Note: the PDK is modified. The flow below ran on ASAP7 with modified .lib files, in which the cells' delays, pin capacitances and power were randomly rescaled. The results are therefore not those of the original ASAP7. The other PDK files (.lef, .gds, wire RC) are unchanged.

## config.mk

```make
export PLATFORM = asap7
export DESIGN_NAME = instr_fetch_unit
export DESIGN_NICKNAME = d
export VERILOG_FILES = /design/src/rtl/instr_fetch_unit.sv
export SDC_FILE = /design/constraint.sdc
export NUM_CORES = 1
export LEC_CHECK = 0
export ABC_AREA = 1
export BUFFER_PORTS_ARGS = -buffer_cell BUFx2_ASAP7_75t_R
export CORE_MARGIN = 0.75
export CORE_UTILIZATION = 30
export CORNER = TC
export CTS_CLUSTER_DIAMETER = 50
export DETAILED_ROUTE_END_ITERATION = 16
export SYNTH_ARGS = -nofsm -noshare
export SYNTH_HDL_FRONTEND = slang
export SYNTH_SLANG_ARGS = --single-unit
export TC_NLDM_LIB_FILES = /design/modified/asap7sc7p5t_AO_RVT_TT_nldm_211120.lib /design/modified/asap7sc7p5t_INVBUF_RVT_TT_nldm_220122.lib /design/modified/asap7sc7p5t_OA_RVT_TT_nldm_211120.lib /design/modified/asap7sc7p5t_SIMPLE_RVT_TT_nldm_211120.lib /design/modified/asap7sc7p5t_SEQ_RVT_TT_nldm_220123.lib
```

## constraint.sdc

```tcl
# times in ps, capacitances in fF
create_clock -name clk -period 285 [get_ports clk]
set_input_delay 57 -clock clk [delete_from_list [all_inputs] [get_ports clk]]
set_output_delay 57 -clock clk [all_outputs]
set_load 2 [all_outputs]
```

## src/rtl/instr_fetch_unit.sv

```systemverilog
// Instruction sequencer: owns pc, fetches from combinational instruction memory,
// decodes into register-file fields and issues them over valid/ready. Option macro: FETCH_LOOP_EN.
module instr_fetch_unit #(
  parameter int ADDR_W   = 2,
  parameter int DATA_W   = 8,
  parameter int PROG_LEN = 4
) (
  input  logic              clk,
  input  logic              rst,
  input  logic              start,
  input  logic              stop,
  output logic [ADDR_W-1:0] im_addr,
  output logic              im_cs,
  input  logic [DATA_W-1:0] im_data,
  output logic              issue_valid,
  input  logic              issue_ready,
  output logic [1:0]        r1_addr,
  output logic [1:0]        r2_addr,
  output logic [1:0]        wr_addr,
  output logic              rf_we,
  output logic [ADDR_W-1:0] pc,
  output logic              busy,
  output logic              done
);

  typedef enum logic [1:0] {IDLE, FETCH, ISSUE, DONE} state_t;

  localparam logic [ADDR_W-1:0] LAST_PC = ADDR_W'(PROG_LEN - 1);

  state_t            state_reg;
  logic [ADDR_W-1:0] pc_reg;
  logic [DATA_W-1:0] ir_reg;
  logic              at_last;
  logic              unused_ir_bit;

  assign at_last = (pc_reg == LAST_PC);

  always_ff @(posedge clk or posedge rst) begin
    if (rst) begin
      state_reg <= IDLE;
      pc_reg    <= '0;
      ir_reg    <= '0;
    end else begin
      case (state_reg)
        IDLE: begin
          if (start) state_reg <= FETCH;
        end
        FETCH: begin
          ir_reg    <= im_data;
          state_reg <= stop ? IDLE : ISSUE;
        end
        ISSUE: begin
          // stop only takes effect together with a handshake so valid never drops unaccepted
          if (issue_ready) begin
            pc_reg <= at_last ? '0 : pc_reg + 1'b1;
            if (stop)
              state_reg <= IDLE;
            else if (at_last)
`ifdef FETCH_LOOP_EN
              state_reg <= FETCH;
`else
              state_reg <= DONE;
`endif
            else
              state_reg <= FETCH;
          end
        end
        DONE: begin
          if (start) begin
            pc_reg    <= '0;
            state_reg <= FETCH;
          end
        end
        default: state_reg <= IDLE;
      endcase
    end
  end

  // All outputs decode directly from registered state, so reset clears them at once
  assign im_addr     = pc_reg;
  assign pc          = pc_reg;
  assign im_cs       = (state_reg == FETCH);
  assign issue_valid = (state_reg == ISSUE);
  assign busy        = (state_reg == FETCH) || (state_reg == ISSUE);
  assign done        = (state_reg == DONE);

  assign r1_addr = issue_valid ? ir_reg[7:6] : 2'b00;
  assign r2_addr = issue_valid ? ir_reg[5:4] : 2'b00;
  assign wr_addr = issue_valid ? ir_reg[3:2] : 2'b00;
  assign rf_we   = issue_valid & ir_reg[1];

  // bit 0 of the instruction word is reserved
  assign unused_ir_bit = ir_reg[0];

endmodule

```

## asap7_excerpts/config.mk

```make
# Some lines of asap7/config.mk
# A value set with ?= is a default, which the design's own settings replace.
export DONT_USE_CELLS          = *x1p*_ASAP7* *xp*_ASAP7*
export DONT_USE_CELLS          += SDF* ICG*
export MIN_ROUTING_LAYER       ?= M2
export MIN_CLK_ROUTING_LAYER   ?= M4
export MAX_ROUTING_LAYER       ?= M7
```

## asap7_excerpts/tech.lef

```lef
# Some lines of asap7/lef/asap7_tech_1x_201209.lef
LAYER M2
  TYPE ROUTING ;
  DIRECTION HORIZONTAL ;
  WIDTH 0.018 ;
  PITCH 0.045 0.036 ;
END M2
LAYER M3
  TYPE ROUTING ;
  DIRECTION VERTICAL ;
  PITCH 0.036 ;
  WIDTH 0.018 ;
END M3
LAYER M4
  TYPE ROUTING ;
  DIRECTION HORIZONTAL ;
  PITCH 0.048 ;
  WIDTH 0.024 ;
END M4
LAYER M5
  TYPE ROUTING ;
  DIRECTION VERTICAL ;
  PITCH 0.048 ;
  WIDTH 0.024 ;
END M5
LAYER M6
  TYPE ROUTING ;
  DIRECTION HORIZONTAL ;
  PITCH 0.064 ;
  WIDTH 0.032 ;
END M6
LAYER M7
  TYPE ROUTING ;
  DIRECTION VERTICAL ;
  PITCH 0.064 ;
  WIDTH 0.032 ;
  TYPE ROUTING ;
  DIRECTION VERTICAL ;
END M7
# Some lines of asap7/lef/asap7sc7p5t_28_R_1x_220121a.lef
SITE asap7sc7p5t
  CLASS CORE ;
  SIZE 0.054 BY 0.270 ;
END asap7sc7p5t
```

## asap7_excerpts/setRC.tcl

```tcl
# Some lines of asap7/setRC.tcl
# Resistance in kohm and capacitance in fF, per um of wire. Final timing uses extracted values instead.
set_layer_rc -layer M2 -resistance 4.62311E-02 -capacitance 1.84542E-01
set_layer_rc -layer M3 -resistance 3.63251E-02 -capacitance 1.53955E-01
set_layer_rc -layer M4 -resistance 2.03083E-02 -capacitance 1.89434E-01
set_layer_rc -layer M5 -resistance 1.93005E-02 -capacitance 1.71593E-01
set_layer_rc -layer M6 -resistance 1.18619E-02 -capacitance 1.76146E-01
set_layer_rc -layer M7 -resistance 1.25311E-02 -capacitance 1.47030E-01
set_wire_rc -signal -resistance 3.23151E-02 -capacitance 1.73323E-01
set_wire_rc -clock -resistance 5.13971E-02 -capacitance 1.44549E-01
```

## asap7_excerpts/modified/cells.lib

```liberty
/* modified .lib: these are not the original PDK's values */
/* An excerpt, not the whole library; the values are the modified ones that the flow read. It holds,
   for a selection of cell families, the type with the most instances after synthesis (run 1). Some
   cells of the worst setup path after layout (run 1) are included. Delay tables are given for some
   arcs of that path, cut to the rows and columns near its slews and loads. The other tables are
   samples, cut to their first index points. Units and nominal conditions, the same in each file,
   are given once. Other cells, attributes and tables are omitted. */
/* /design/modified/asap7sc7p5t_AO_RVT_TT_nldm_211120.lib (modified) */
library (asap7sc7p5t_AO_RVT_TT_nldm_211120) {
  delay_model : table_lookup;
  capacitive_load_unit (1,ff);
  leakage_power_unit : "1pW";
  time_unit : "1ps";
  voltage_unit : "1V";
  nom_voltage : 0.7;
  lu_table_template (delay_template_7x7_x1) {
    variable_1 : input_net_transition;
    variable_2 : total_output_net_capacitance;
  }
  power_lut_template (power_template_7x7_x1) {
    variable_1 : input_transition_time;
    variable_2 : total_output_net_capacitance;
  }
  cell (AO21x1_ASAP7_75t_R) {
    area : 0.08748;
    leakage_power () {
      value : 203.839;
    }
    pin (Y) {
      direction : output;
      function : "(A1 * A2) + (B)";
      timing () {
        related_pin : "A1";
        timing_sense : positive_unate;
        timing_type : combinational;
        cell_rise (delay_template_7x7_x1) {
          index_1 ("5, 10, 20");
          index_2 ("0.72, 1.44");
          values ( \
            "15.9871, 19.1249", \
            "17.0494, 20.1857", \
            "19.0007, 22.1403" \
          );
        }
      }
      internal_power () {
        related_pin : "B";
        when : "(!A1 * !A2)";
        rise_power (power_template_7x7_x1) {
          index_1 ("5, 10, 20");
          index_2 ("0.72, 1.44, 2.88");
          values ( \
            "0.124319, 0.129305, 0.133387", \
            "0.119202, 0.123907, 0.128139", \
            "0.114188, 0.118153, 0.123494" \
          );
        }
      }
    }
    pin (A1) {
      direction : input;
      capacitance : 0.528224;
      rise_capacitance : 0.528224;
      fall_capacitance : 0.520105;
    }
    pin (A2) {
      direction : input;
      capacitance : 0.541519;
      rise_capacitance : 0.541519;
      fall_capacitance : 0.541129;
    }
    pin (B) {
      direction : input;
      capacitance : 0.5422;
      rise_capacitance : 0.536284;
      fall_capacitance : 0.5422;
    }
  }
}
/* /design/modified/asap7sc7p5t_INVBUF_RVT_TT_nldm_220122.lib (modified) */
library (asap7sc7p5t_INVBUF_RVT_TT_nldm_211120) {
  lu_table_template (delay_template_7x7_x1) {
    variable_1 : input_net_transition;
    variable_2 : total_output_net_capacitance;
  }
  cell (BUFx2_ASAP7_75t_R) {
    area : 0.0729;
    pin (Y) {
      direction : output;
      function : "A";
      timing () {
        related_pin : "A";
        timing_sense : positive_unate;
        timing_type : combinational;
        cell_rise (delay_template_7x7_x1) {
          index_1 ("5, 10, 20");
          index_2 ("1.44, 2.88, 5.76");
          values ( \
            "27.9367, 33.4064, 43.2626", \
            "30.8693, 36.224, 46.2609", \
            "36.1986, 41.5894, 51.4022" \
          );
        }
      }
    }
    pin (A) {
      direction : input;
      capacitance : 0.560993;
      rise_capacitance : 0.560993;
      fall_capacitance : 0.560941;
    }
  }
  cell (BUFx3_ASAP7_75t_R) {
    area : 0.08748;
    pin (Y) {
      direction : output;
      function : "A";
      timing () {
        related_pin : "A";
        timing_sense : positive_unate;
        timing_type : combinational;
        cell_rise (delay_template_7x7_x1) {
          index_1 ("40, 80");
          index_2 ("1.44, 2.88, 5.76, 11.52");
          values ( \
            "41.7722, 45.7525, 52.6971, 65.5716", \
            "53.2738, 57.4707, 64.4797, 77.3642" \
          );
        }
      }
    }
    pin (A) {
      direction : input;
      capacitance : 0.661069;
      rise_capacitance : 0.661069;
      fall_capacitance : 0.661044;
    }
  }
  cell (BUFx6f_ASAP7_75t_R) {
    area : 0.1458;
    leakage_power () {
      value : 753.06;
    }
    pin (Y) {
      direction : output;
      function : "A";
    }
    pin (A) {
      direction : input;
      capacitance : 1.26301;
      rise_capacitance : 1.26177;
      fall_capacitance : 1.26301;
    }
  }
  cell (INVx1_ASAP7_75t_R) {
    area : 0.04374;
    leakage_power () {
      value : 84.9236;
    }
    pin (Y) {
      direction : output;
      function : "!A";
      timing () {
        related_pin : "A";
        timing_sense : negative_unate;
        timing_type : combinational;
        cell_rise (delay_template_7x7_x1) {
          index_1 ("5, 10, 20");
          index_2 ("0.72, 1.44, 2.88");
          values ( \
            "6.49272, 9.25077, 14.641", \
            "8.1774, 10.9189, 16.2741", \
            "10.8976, 14.3525, 19.8947" \
          );
        }
      }
    }
    pin (A) {
      direction : input;
      capacitance : 0.762511;
      rise_capacitance : 0.762511;
      fall_capacitance : 0.762166;
    }
  }
}
/* /design/modified/asap7sc7p5t_OA_RVT_TT_nldm_211120.lib (modified) */
library (asap7sc7p5t_OA_RVT_TT_nldm_211120) {
  lu_table_template (delay_template_7x7_x1) {
    variable_1 : input_net_transition;
    variable_2 : total_output_net_capacitance;
  }
  cell (OAI21x1_ASAP7_75t_R) {
    area : 0.11664;
    leakage_power () {
      value : 260.558;
    }
    pin (Y) {
      direction : output;
      function : "(!A1 * !A2) + (!B)";
      timing () {
        related_pin : "A1";
        timing_sense : negative_unate;
        timing_type : combinational;
        cell_rise (delay_template_7x7_x1) {
          index_1 ("5, 10, 20");
          index_2 ("0.72, 1.44, 2.88");
          values ( \
            "9.29844, 11.8633, 16.9535", \
            "10.6637, 13.2543, 18.3767", \
            "13.4957, 16.2207, 21.3609" \
          );
        }
      }
    }
    pin (A1) {
      direction : input;
      capacitance : 1.26814;
      rise_capacitance : 1.26814;
      fall_capacitance : 1.25064;
    }
    pin (A2) {
      direction : input;
      capacitance : 1.08585;
      rise_capacitance : 1.08585;
      fall_capacitance : 1.08576;
    }
    pin (B) {
      direction : input;
      capacitance : 1.42579;
      rise_capacitance : 1.42335;
      fall_capacitance : 1.42579;
    }
  }
}
/* /design/modified/asap7sc7p5t_SIMPLE_RVT_TT_nldm_211120.lib (modified) */
library (asap7sc7p5t_SIMPLE_RVT_TT_nldm_211120) {
  lu_table_template (delay_template_7x7_x1) {
    variable_1 : input_net_transition;
    variable_2 : total_output_net_capacitance;
  }
  power_lut_template (power_template_7x7_x1) {
    variable_1 : input_transition_time;
    variable_2 : total_output_net_capacitance;
  }
  cell (AND3x1_ASAP7_75t_R) {
    area : 0.08748;
    leakage_power () {
      value : 194.467;
    }
    pin (Y) {
      direction : output;
      function : "(A * B * C)";
      timing () {
        related_pin : "C";
        timing_sense : positive_unate;
        timing_type : combinational;
        cell_rise (delay_template_7x7_x1) {
          index_1 ("20, 40, 80");
          index_2 ("0.72, 1.44");
          values ( \
            "23.9529, 27.3868", \
            "26.6227, 30.1409", \
            "30.7116, 34.3036" \
          );
        }
      }
      internal_power () {
        related_pin : "C";
        rise_power (power_template_7x7_x1) {
          index_1 ("5, 10, 20");
          index_2 ("0.72, 1.44");
          values ( \
            "0.174031, 0.181623", \
            "0.168308, 0.175552", \
            "0.159871, 0.166443" \
          );
        }
      }
    }
    pin (A) {
      direction : input;
      capacitance : 0.524882;
      rise_capacitance : 0.524301;
      fall_capacitance : 0.524882;
    }
    pin (B) {
      direction : input;
      capacitance : 0.492183;
      rise_capacitance : 0.492183;
      fall_capacitance : 0.48158;
    }
    pin (C) {
      direction : input;
      capacitance : 0.491538;
      rise_capacitance : 0.491538;
      fall_capacitance : 0.479957;
    }
  }
  cell (NAND2x1_ASAP7_75t_R) {
    area : 0.08748;
    leakage_power () {
      value : 95.7973;
    }
    pin (Y) {
      direction : output;
      function : "(!A) + (!B)";
      timing () {
        related_pin : "A";
        timing_sense : negative_unate;
        timing_type : combinational;
        cell_rise (delay_template_7x7_x1) {
          index_1 ("5, 10, 20");
          index_2 ("0.72, 1.44");
          values ( \
            "11.8299, 15.2091", \
            "13.7854, 17.2756", \
            "17.9558, 21.3801" \
          );
        }
      }
    }
    pin (A) {
      direction : input;
      capacitance : 0.990183;
      rise_capacitance : 0.990183;
      fall_capacitance : 0.953971;
    }
    pin (B) {
      direction : input;
      capacitance : 0.990331;
      rise_capacitance : 0.988843;
      fall_capacitance : 0.990331;
    }
  }
  cell (OR3x1_ASAP7_75t_R) {
    area : 0.08748;
    leakage_power () {
      value : 130.398;
    }
    pin (Y) {
      direction : output;
      function : "(A) + (B) + (C)";
      timing () {
        related_pin : "A";
        timing_sense : positive_unate;
        timing_type : combinational;
        cell_rise (delay_template_7x7_x1) {
          index_1 ("5, 10");
          index_2 ("0.72, 1.44, 2.88");
          values ( \
            "16.2317, 19.9653, 27.0605", \
            "18.2761, 22.0026, 29.109" \
          );
        }
      }
    }
    pin (A) {
      direction : input;
      capacitance : 0.774877;
      rise_capacitance : 0.774877;
      fall_capacitance : 0.77213;
    }
    pin (B) {
      direction : input;
      capacitance : 0.724511;
      rise_capacitance : 0.709683;
      fall_capacitance : 0.724511;
    }
    pin (C) {
      direction : input;
      capacitance : 0.724886;
      rise_capacitance : 0.708675;
      fall_capacitance : 0.724886;
    }
  }
  cell (TIEHIx1_ASAP7_75t_R) {
    area : 0.04374;
    leakage_power () {
      value : 1.13111;
    }
    pin (H) {
      direction : output;
      function : "1";
    }
  }
}
/* /design/modified/asap7sc7p5t_SEQ_RVT_TT_nldm_220123.lib (modified) */
library (asap7sc7p5t_SEQ_RVT_TT_nldm_220123) {
  lu_table_template (delay_template_7x7) {
    variable_1 : input_net_transition;
    variable_2 : total_output_net_capacitance;
  }
  power_lut_template (passive_power_template_7x1) {
    variable_1 : input_transition_time;
  }
  cell (DFFASRHQNx1_ASAP7_75t_R) {
    area : 0.37908;
    leakage_power () {
      value : 395.32;
    }
    pin (QN) {
      direction : output;
      function : "IQN";
      timing () {
        related_pin : "CLK";
        timing_sense : non_unate;
        timing_type : rising_edge;
        cell_rise (delay_template_7x7) {
          index_1 ("20, 40");
          index_2 ("5.76, 11.52, 23.04");
          values ( \
            "71.5674, 92.2216, 131.192", \
            "76.3088, 96.9425, 136.046" \
          );
        }
      }
    }
    pin (CLK) {
      direction : input;
      capacitance : 0.606398;
      rise_capacitance : 0.606398;
      fall_capacitance : 0.604036;
      internal_power () {
        when : "(!D * !RESETN * !SETN * !QN)";
        rise_power (passive_power_template_7x1) {
          index_1 ("5, 10");
          values ( \
            "0.37382, 0.369751" \
          );
        }
      }
    }
    pin (D) {
      direction : input;
      capacitance : 0.735799;
      rise_capacitance : 0.735799;
      fall_capacitance : 0.731969;
    }
    pin (RESETN) {
      direction : input;
      capacitance : 0.969125;
      rise_capacitance : 0.969125;
      fall_capacitance : 0.965894;
    }
    pin (SETN) {
      direction : input;
      capacitance : 1.41408;
      rise_capacitance : 1.41118;
      fall_capacitance : 1.41408;
    }
    ff (IQN,IQNN) {
      clear : "!SETN";
      clocked_on : "CLK";
      next_state : "!D";
      preset : "!RESETN";
    }
  }
}
```

(results with the modified .lib)
## Yosys cells after proc, flatten, opt, wreduce, memory -nomap -nowiden

Index checks and enable logic that the tools add are counted.

| operators by class | value |
|---|---|
| $add $sub $neg | 1 |
| $mul | 0 |
| divide/modulo/power cells | 0 |
| magnitude comparators | 0 |
| equal/unequal tests | 7 |
| shifts and indexed selects | 0 |
| muxes and demuxes | 13 |
| bitwise operators | 1 |
| reduce and logical (&&, ||, !) cells | 6 |

Operator list:

| kind | number |
|---|---|
| 2-bit two-way mux | 11 |
| 2-bit == test, second input constant | 3 |
| 2-bit case mux with 3 select lines | 1 |
| 2-bit by 1-bit != test with 1-bit output, second input constant | 2 |
| 2-bit case mux with 2 select lines | 1 |
| 3-bit AND reduction | 1 |
| 2-bit by 1-bit adder with 2-bit output, second input constant | 1 |
| 2-bit by 1-bit == test with 1-bit output, second input constant | 1 |
| 2-bit zero test | 1 |
| 2-bit != test, second input constant | 1 |
| 2-bit AND reduction | 1 |
| 2-bit nonzero test | 1 |
| 2-bit OR reduction | 1 |
| 1-bit bitwise AND | 1 |
| 1-bit logical OR | 1 |

| word-level totals | value |
|---|---|
| register bits | 12 |
| latch bits | 0 |
| bits in writable memories | 0 |
| ROM bits | 0 |
| bits of input ports | 13 |
| output and inout port bits | 15 |
| word-level logic and storage cells | 31 |
| memories kept | 0 |

## Depth between registers and ports, before layout

Gate-level depths: netlist (run 1).

| logic depth | value |
|---|---|
| depth after elaboration | 5 |
| mapped depth | 6 |
| depth with buffers taken out | 5 |

## Worst setup path before layout (run 1)

OpenSTA, ideal clock, no wires.

| timing | value |
|---|---|
| path kind | reg2reg |
| start point | register state_reg[1] |
| end point | register state_reg[1] |
| setup time | 20.4 ps |
| arrival time | 197.4 ps |
| data required time | 264.6 ps |
| path slack | 67.3 ps |
| stages on the path, launching flop included | 7 |
| path through | DFFASRHQNx1 -> BUFx6f -> NAND2x2 -> BUFx12f -> AND3x1 -> OAI21x1 -> OAI21x1 |

| between the ends | value |
|---|---|
| word-level cells in the longest chain between the ends | 4 |
| elaborated cells between the ends (all ways) | 9 |

Ends and longest elaborated chain:

| what | RTL line | source |
|---|---|---|
| from (decl) | 30 | `state_t state_reg;` |
| from (signal assigned) | 50 | `state_reg <= stop ? IDLE : ISSUE;` |
| 2-bit == test / 2-bit zero test (equally long branches) | 44 | `case (state_reg)` |
| 2-bit OR reduction (no source line) | - |  |
| 2-bit by 1-bit != test with 1-bit output (no source line) | - |  |
| 2-bit AND reduction (no source line) | - |  |

Several ways; a longest one is shown, not always the timed one.
A chain may end at the register's enable or synchronous reset.

## Final worst setup path (run 1)

| timing | value |
|---|---|
| start point | register state_reg[0] |
| end point | output port r1_addr[1] |

| between the ends | value |
|---|---|
| word-level cells in the longest chain between the ends | 2 |

Ends and longest elaborated chain:

| what | RTL line | source |
|---|---|---|
| 2-bit == test | 83 | `assign issue_valid = (state_reg == ISSUE);` |
| 2-bit two-way mux | 87 | `assign r1_addr = issue_valid ? ir_reg[7:6] : 2'b00;` |
| to (decl) | 17 | `output logic [1:0] r1_addr,` |

Every way passes these cells.

## Cells and area after synthesis (run 1), for the excerpt's cell types

Instances and area:

| cell type | number | total area (µm²) |
|---|---|---|
| AND3x1 | 16 | 1.400 |
| INVx1 | 14 | 0.612 |
| AO21x1 | 13 | 1.137 |
| DFFASRHQNx1 | 11 | 4.170 |
| OAI21x1 | 5 | 0.583 |
| BUFx6f | 2 | 0.292 |
| NAND2x1 | 2 | 0.175 |
| OR3x1 | 2 | 0.175 |
| BUFx2 | 2 | 0.146 |
| BUFx3 | 1 | 0.087 |
| TIEHIx1 | 1 | 0.044 |
| other types (7) | 10 | 1.225 |
| all cells | 79 | 10.046 |

## Worst setup path after layout (run 1), arc by arc

With extracted wires. A load is pins plus wire; the timer also models wire resistance, so a delay can differ from the table's value at that load.

| start of the path | value |
|---|---|
| path kind | reg2out |
| clock arrival at the launching flip-flop | 71.6 ps |

Arcs:

| cell type | arc | edge in and out | input wire delay (ps) | input transition (ps) | fanout | load (fF) | arc delay (ps) | output arrival (ps) |
|---|---|---|---|---|---|---|---|---|
| DFFASRHQNx1 | CLK->QN | rise->rise | 0.0 | 39.8 | 6 | 6.17 | 77.4 | 149.0 |
| BUFx3 | A->Y | rise->rise | 0.5 | 58.2 | 6 | 3.69 | 53.0 | 202.5 |
| AND3x1 | C->Y | rise->rise | 0.3 | 27.0 | 1 | 0.73 | 24.9 | 227.7 |
| BUFx2 | A->Y | rise->rise | 0.1 | 11.9 | 1 | 2.11 | 34.3 | 262.0 |

| end of the path | value |
|---|---|
| arrival time | 262.2 ps |
| data required time | 228.0 ps |
| path slack | -34.2 ps |

(results with the modified .lib)
==> impl_metrics.toml, run 1 <==
[flow_run]
drv_cap = 0

[critical_path]
r2r-start = "state_reg[0]"
arrival_ps = 262
reg2reg_setup_slack_ps = 28
path_class = "reg -> out"
rr_endpoint = "ir_reg[7]"
r2r_cells = 5
required_ps = 228
worstSetupEndpointType = "output port"
cp-start-kind = "flip-flop"
cp_max_fo = 6

[floorplanning]
die_y_um = 7.29
die-area_um2 = 53.1
rows = 21
ioPinCount = 28
core_um2 = 32.8
start_util_pct = 30.7
die_w_um = 7.29

[synthesis]
synth_cells = 79
ys_types = 18
ys_top_cells_by_count = "AND3x1, INVx1, AO21x1, DFFASRHQNx1, OAI21x1"
yosysMostFrequentCell = "AND3x1"
synth_area_um2 = 10.0
synth-xor-area-share_pct = 0
synth_area_leaders = "DFFASRHQNx1, AND3x1, AO21x1, INVx1, OAI21x1"
synthSimpleGateAreaFrac_pct = 24.4
synth-seq-cells = 11
yosysSeqAreaShare_pct = 41.5
ys.flop_type = "DFFASRHQNx1"
synth_comb_area_leader = "simple AND/OR/NAND/NOR gates"
postSynth.asyncResetShare_pct = 100
synth_top_area_share_pct = 41.5
synth_compound_area_share_pct = 18.1
avgSynthCellArea_um2 = 0.127
yosys.area_share.adder_pct = 0
yosysTopAreaCell = "DFFASRHQNx1"
yosys_warnings = 1

[pwr]
intPower_uw = 295
p_sw_uw = 161
power_frac_clock_pct = 7.9
combPwrFrac_pct = 64.0
p_leak_nw = 19.9
vdd_drop_max_uv = 11200
p_per_area_mw_per_mm2 = 31000
power.share.switching_pct = 35.2
sequentialPowerShare_pct = 28.1

[clock_network]
hold_buffers = 0
cts_tree = "built"
clockBufferDepth = 2
cts-root-buf = "BUFx2"
clock_latency_ps = 72
cts_sinks = 11
htree_levels = 1
clk_transition_reported_paths_ps = 40
cts_buffers = 3

[min_path]
hold_depth = 3
holdPathEnd = "state_reg[1]"
hp-class = "in -> reg"
hold_start = "stop"

[timing]
rsz0062_at_grt = "yes"
setup_viol = 11
period_share_pct = 112
hold_viol = 0
slew_violations = 0
worst_slew_pin_slew_ps = 114
layout_min_cycle_time_ps = 319
fin_skew_ps = 4.67
tns_ps = -309
max-slew-margin-rel_pct = 64.4
timing.fmax_mhz = 3130
fin_ws_ps = -34.2

[placed_design]
gp_congestion = 0.458
place_area_um2 = 13.2
dpl.hpwl_um = 156
port_buffers = 26
placed_cells = 155
post-place-ws_ps = 25.4

[global_route]
grt_max_degree = 13
grt_pass1_vias = 831
gr-total-overflow = 0
grt_pass1_wl_um = 342
grtUsageTotal_pct = 5.39

[detailed_routing]
routed_wl_um = 217
ant_nets = 0
dr.pass1.iters = 2
vias = 847
drt-initial-drc-count = 2
viasPerCell = 5.04
wl_m2_um = 77
drcViolationCount = 0
wl_per_cell_um = 1.29
m3_length_um = 103
dr_wl_m4_um = 23

[cells_and_area]
fillers = 187
design_area_um2 = 14.7
diodes = 0
drive_gt1_share_pct = 42.1
register_area_um2 = 4.17
syn2layout_area_growth_pct = 46.4
layout.cells.non_filler = 168
largest_reg_flops = 7
post-route-util_pct = 44.9
multi_input_area_um2 = 4.33
layout.nets = 140

[status]
status = "finished with violations"
violations = "setup timing"
-- worst max-delay path by stage --
| stage | depth (start not counted) | end | from | slack, ps |
|---|---|---|---|---|
| after detailed placement | 5 | busy | state_reg[1] | 25 |
| after global placement | 5 | busy | state_reg[1] | 29 |
| after floorplan | 6 | state_reg[1] | state_reg[1] | 67 |
| after global routing | 3 | wr_addr[1] | state_reg[0] | -46 |
| final | 3 | r1_addr[1] | state_reg[0] | -34 |
| after CTS | 5 | busy | state_reg[0] | -47 |
-- cell usage in the layout (no fill, tap or decap), types with 3 or more instances in the layout --
cell         count
INVx1           13
BUFx6f           5
DFFASRHQNx1     11
AND3x1          16
BUFx2           24
AO21x1          13
AND2x4           3
BUFx3           12
TIEHIx1         11
OAI21x1          5
-- worst max-delay path: stages (launching register included) --
cell	delay (ps)
DFFASRHQNx1	77
BUFx3	53
AND3x1	25
BUFx2	34
-- cell type report --
class                      instances  area share (%)
timing repair buffer              38            22.5
sequential                        11            28.3
inverter                          16            5.65
timing repair inverter             1           0.297
multi-input combinational         45            29.4
clock buffer                       4            2.18
tap                               42            8.33
tie                               11            3.27
-- stage by stage --
step	hold WS (ps)	total power, mW
6_report	13.6	0.456
5_1_grt	11.3	0.474
4_1_cts	13.2	0.416
3_5_place_dp	62.4	0.367
3_3_place_gp	62.1	0.365
2_1_floorplan	60.8	0.342
-- logic make-up (layout without fill, tap and decap cells) --
kind of cell           count (synthesis)  count (layout)
other                                  1              11
flip-flops                            11              11
AND/OR/NAND/NOR                       26              26
buffers and inverters                 22              59
AO/OA/AOI/OAI                         19              19
-- power by group through the flow --
stage,clock network (mW),registers (mW),logic (mW)
2_1_floorplan,0,0.125,0.217
3_3_place_gp,0,0.130,0.236
3_5_place_dp,0,0.130,0.237
4_1_cts,0.0366,0.128,0.252
5_1_grt,0.0385,0.130,0.305
6_report,0.0361,0.128,0.292
-- per-layer routing --
layer  part of all wire (%)  GRT usage [%]  vias to the layer above
M1                        -              -                      333
M2                       35           10.3                      454
M3                       47           10.8                       47
M4                       11           1.88                       13
M5                      5.5           3.70                        0
M6                        0              0                        0
M7                        0              0                        -
-- timing repair --
action                                 4_1_cts  5_1_grt
resized for setup                            5       14
setup endpoints to repair                   11       11
pin swaps                                    2        2
setup buffers                                2        6
endpoints found under the hold margin        0        0
cloned                                       0        1
(Power assumes the default switching activity.)
==> run 2, diff against run 1 <==
--- a/config.mk
+++ b/config.mk
@@ -6,12 +6,12 @@
 export NUM_CORES = 1
 export LEC_CHECK = 0
 export ABC_AREA = 1
-export BUFFER_PORTS_ARGS = -buffer_cell BUFx2_ASAP7_75t_R
 export CORE_MARGIN = 0.75
 export CORE_UTILIZATION = 30
 export CORNER = TC
 export CTS_CLUSTER_DIAMETER = 50
 export DETAILED_ROUTE_END_ITERATION = 16
+export DONT_BUFFER_PORTS = 1
 export SYNTH_ARGS = -nofsm -noshare
 export SYNTH_HDL_FRONTEND = slang
 export SYNTH_SLANG_ARGS = --single-unit
(results with the modified .lib)
==> run 2 against run 1 <==
Against the previous run:
- combinational power decreased by 15%
- clock power about the same
- highest routed layer unchanged
- cell area shrank 10%
- the flow still finishes with violations (setup timing)
- count of clock-buffer cells in the layout is the same
- wire length decreased by 9.7%
- largest power group unchanged
- worst hold slack worse by 4.5 ps
==> impl_metrics.toml, run 2 (synthesis gave the netlist of run 1 again) <==
[critical_path]
cpPeakStageDelay_ps = 74
slowest_stage = "DFFASRHQNx1"
required_ps = 228
worstPathCellList = "BUFx6f > NAND2x2 > AND2x4 > INVx3"
arrival_ps = 237
worstSetupEndpointType = "output port"
cp-start-kind = "flip-flop"
path_class = "reg -> out"
cp_max_fo = 4

[detailed_routing]
m3_length_um = 87
dr.pass1.iters = 3
ant_nets = 0
routed_wl_um = 196
viasPerCell = 5.23
drcViolationCount = 0
wl_per_cell_um = 1.31
wl_m2_um = 77
vias = 784
dr_wl_m4_um = 18
drt-initial-drc-count = 29

[floorplanning]
core_um2 = 32.8
die_w_um = 7.29
die_y_um = 7.29
start_util_pct = 30.7
rows = 21
ioPinCount = 28
die-area_um2 = 53.1

[cells_and_area]
drive_gt1_share_pct = 34.3
fillers = 177
diodes = 0
layout_common_cells = "AND3x1, BUFx2, AO21x1"
final_common_cell = "AND3x1"
register_area_um2 = 4.17
largest_reg_flops = 7
post-route-util_pct = 40.3
multi_input_area_um2 = 4.39
layout.nets = 122
syn2layout_area_growth_pct = 31.5

[pwr]
p_per_area_mw_per_mm2 = 31000
p_leak_nw = 15.1
intPower_uw = 259
power.share.switching_pct = 36.8
sequentialPowerShare_pct = 31.0
power_frac_clock_pct = 8.7
vdd_drop_max_uv = 10700
combPwrFrac_pct = 60.2
p_sw_uw = 151

[clock_network]
clock_latency_ps = 71
cts_tree = "built"
htree_levels = 1
cts-root-buf = "BUFx2"
cts_buffers = 3
clk_transition_reported_paths_ps = 39
cts_sinks = 11
clockBufferDepth = 2

[timing]
slew_violations = 0
fin_ws_ps = -9.24
fin_skew_ps = 4.69
timing.fmax_mhz = 3400
layout_min_cycle_time_ps = 294
rsz0062_at_grt = "yes"
hold_viol = 0
setup_viol = 1
worst_slew_pin_slew_ps = 110
hold_ws_ps = 9.12
max-slew-margin-rel_pct = 65.7
period_share_pct = 103

[global_route]
grt_max_degree = 13
grt_pass1_vias = 756
grtUsageTotal_pct = 4.97
gr-total-overflow = 0
grt_pass1_wl_um = 319

[min_path]
hp-class = "in -> reg"

[placed_design]
port_buffers = 0
gp_congestion = 0.458
dpl.hpwl_um = 145

[status]
status = "finished with violations"
violations = "setup timing"

[flow_run]
drv_cap = 0
[run 2: power groups by stage]
stage	logic [mW]	registers (mW)	clock network (mW)
CTS	0.223	0.126	0.0365
floorplan	0.217	0.125	0
global placement	0.198	0.132	0
global route	0.259	0.129	0.0382
finish	0.247	0.127	0.0358
detailed placement	0.199	0.133	0
[run 2: path summary, 6_finish.rpt]
check | cells after the start | slack (ps) | to | start
max in group asynchronous | 2 | 240 | im_addr[0] | rst
hold / removal | 4 | 9 | state_reg[1] | start
min in group asynchronous | 2 | 20 | ir_reg[2] | rst
setup reg to reg | 4 | 67 | im_addr[1] | state_reg[1]
hold reg to reg | 2 | 61 | ir_reg[6] | ir_reg[6]
setup / recovery | 4 | -9 | busy | state_reg[0]
[run 2: per-layer routing]
metal,track usage [%],vias up,part of all wire [%]
M1,-,297,-
M7,0,-,0
M6,0,0,0
M5,3.35,0,6.1
M2,10.5,421,39
M3,9.48,49,44
M4,1.31,17,9.2
[run 2: what timing repair did]
action	in CTS	in global routing
pin swaps	2	1
endpoints found under the hold margin	21	1
endpoints found under the setup margin	11	7
resized for setup	2	8
hold buffers	11	1
setup buffers	4	3
[run 2: cell type report]
class                           instances  area share [%]
Multi-Input combinational cell         45            33.2
Sequential cell                        11            31.6
Timing Repair Buffer                   21            13.5
Tap cell                               42            9.27
Inverter                               16            6.40
Tie cell                               11            3.64
Clock buffer                            4            2.43
[run 2: stage by stage]
stage | area [µm²] | TNS, ps | cells | setup slack, ps | total power, mW
finish | 13.2 | -9.24 | 150 | -9.24 | 0.410
global placement | 11.1 | 0 | 127 | 35.1 | 0.330
detailed placement | 11.1 | 0 | 127 | 33.1 | 0.332
floorplan | 10.5 | 0 | 89 | 67.3 | 0.342
global route | 13.2 | -80.7 | 150 | -18.4 | 0.426
CTS | 12.6 | -14.6 | 146 | -14.6 | 0.385
[run 2: critical path, delay by kind of cell (launching register included)]
kind,cells,cell delay [ps]
and+or+nand+nor,2,37
buffers and inverters,2,54
DFF,1,74
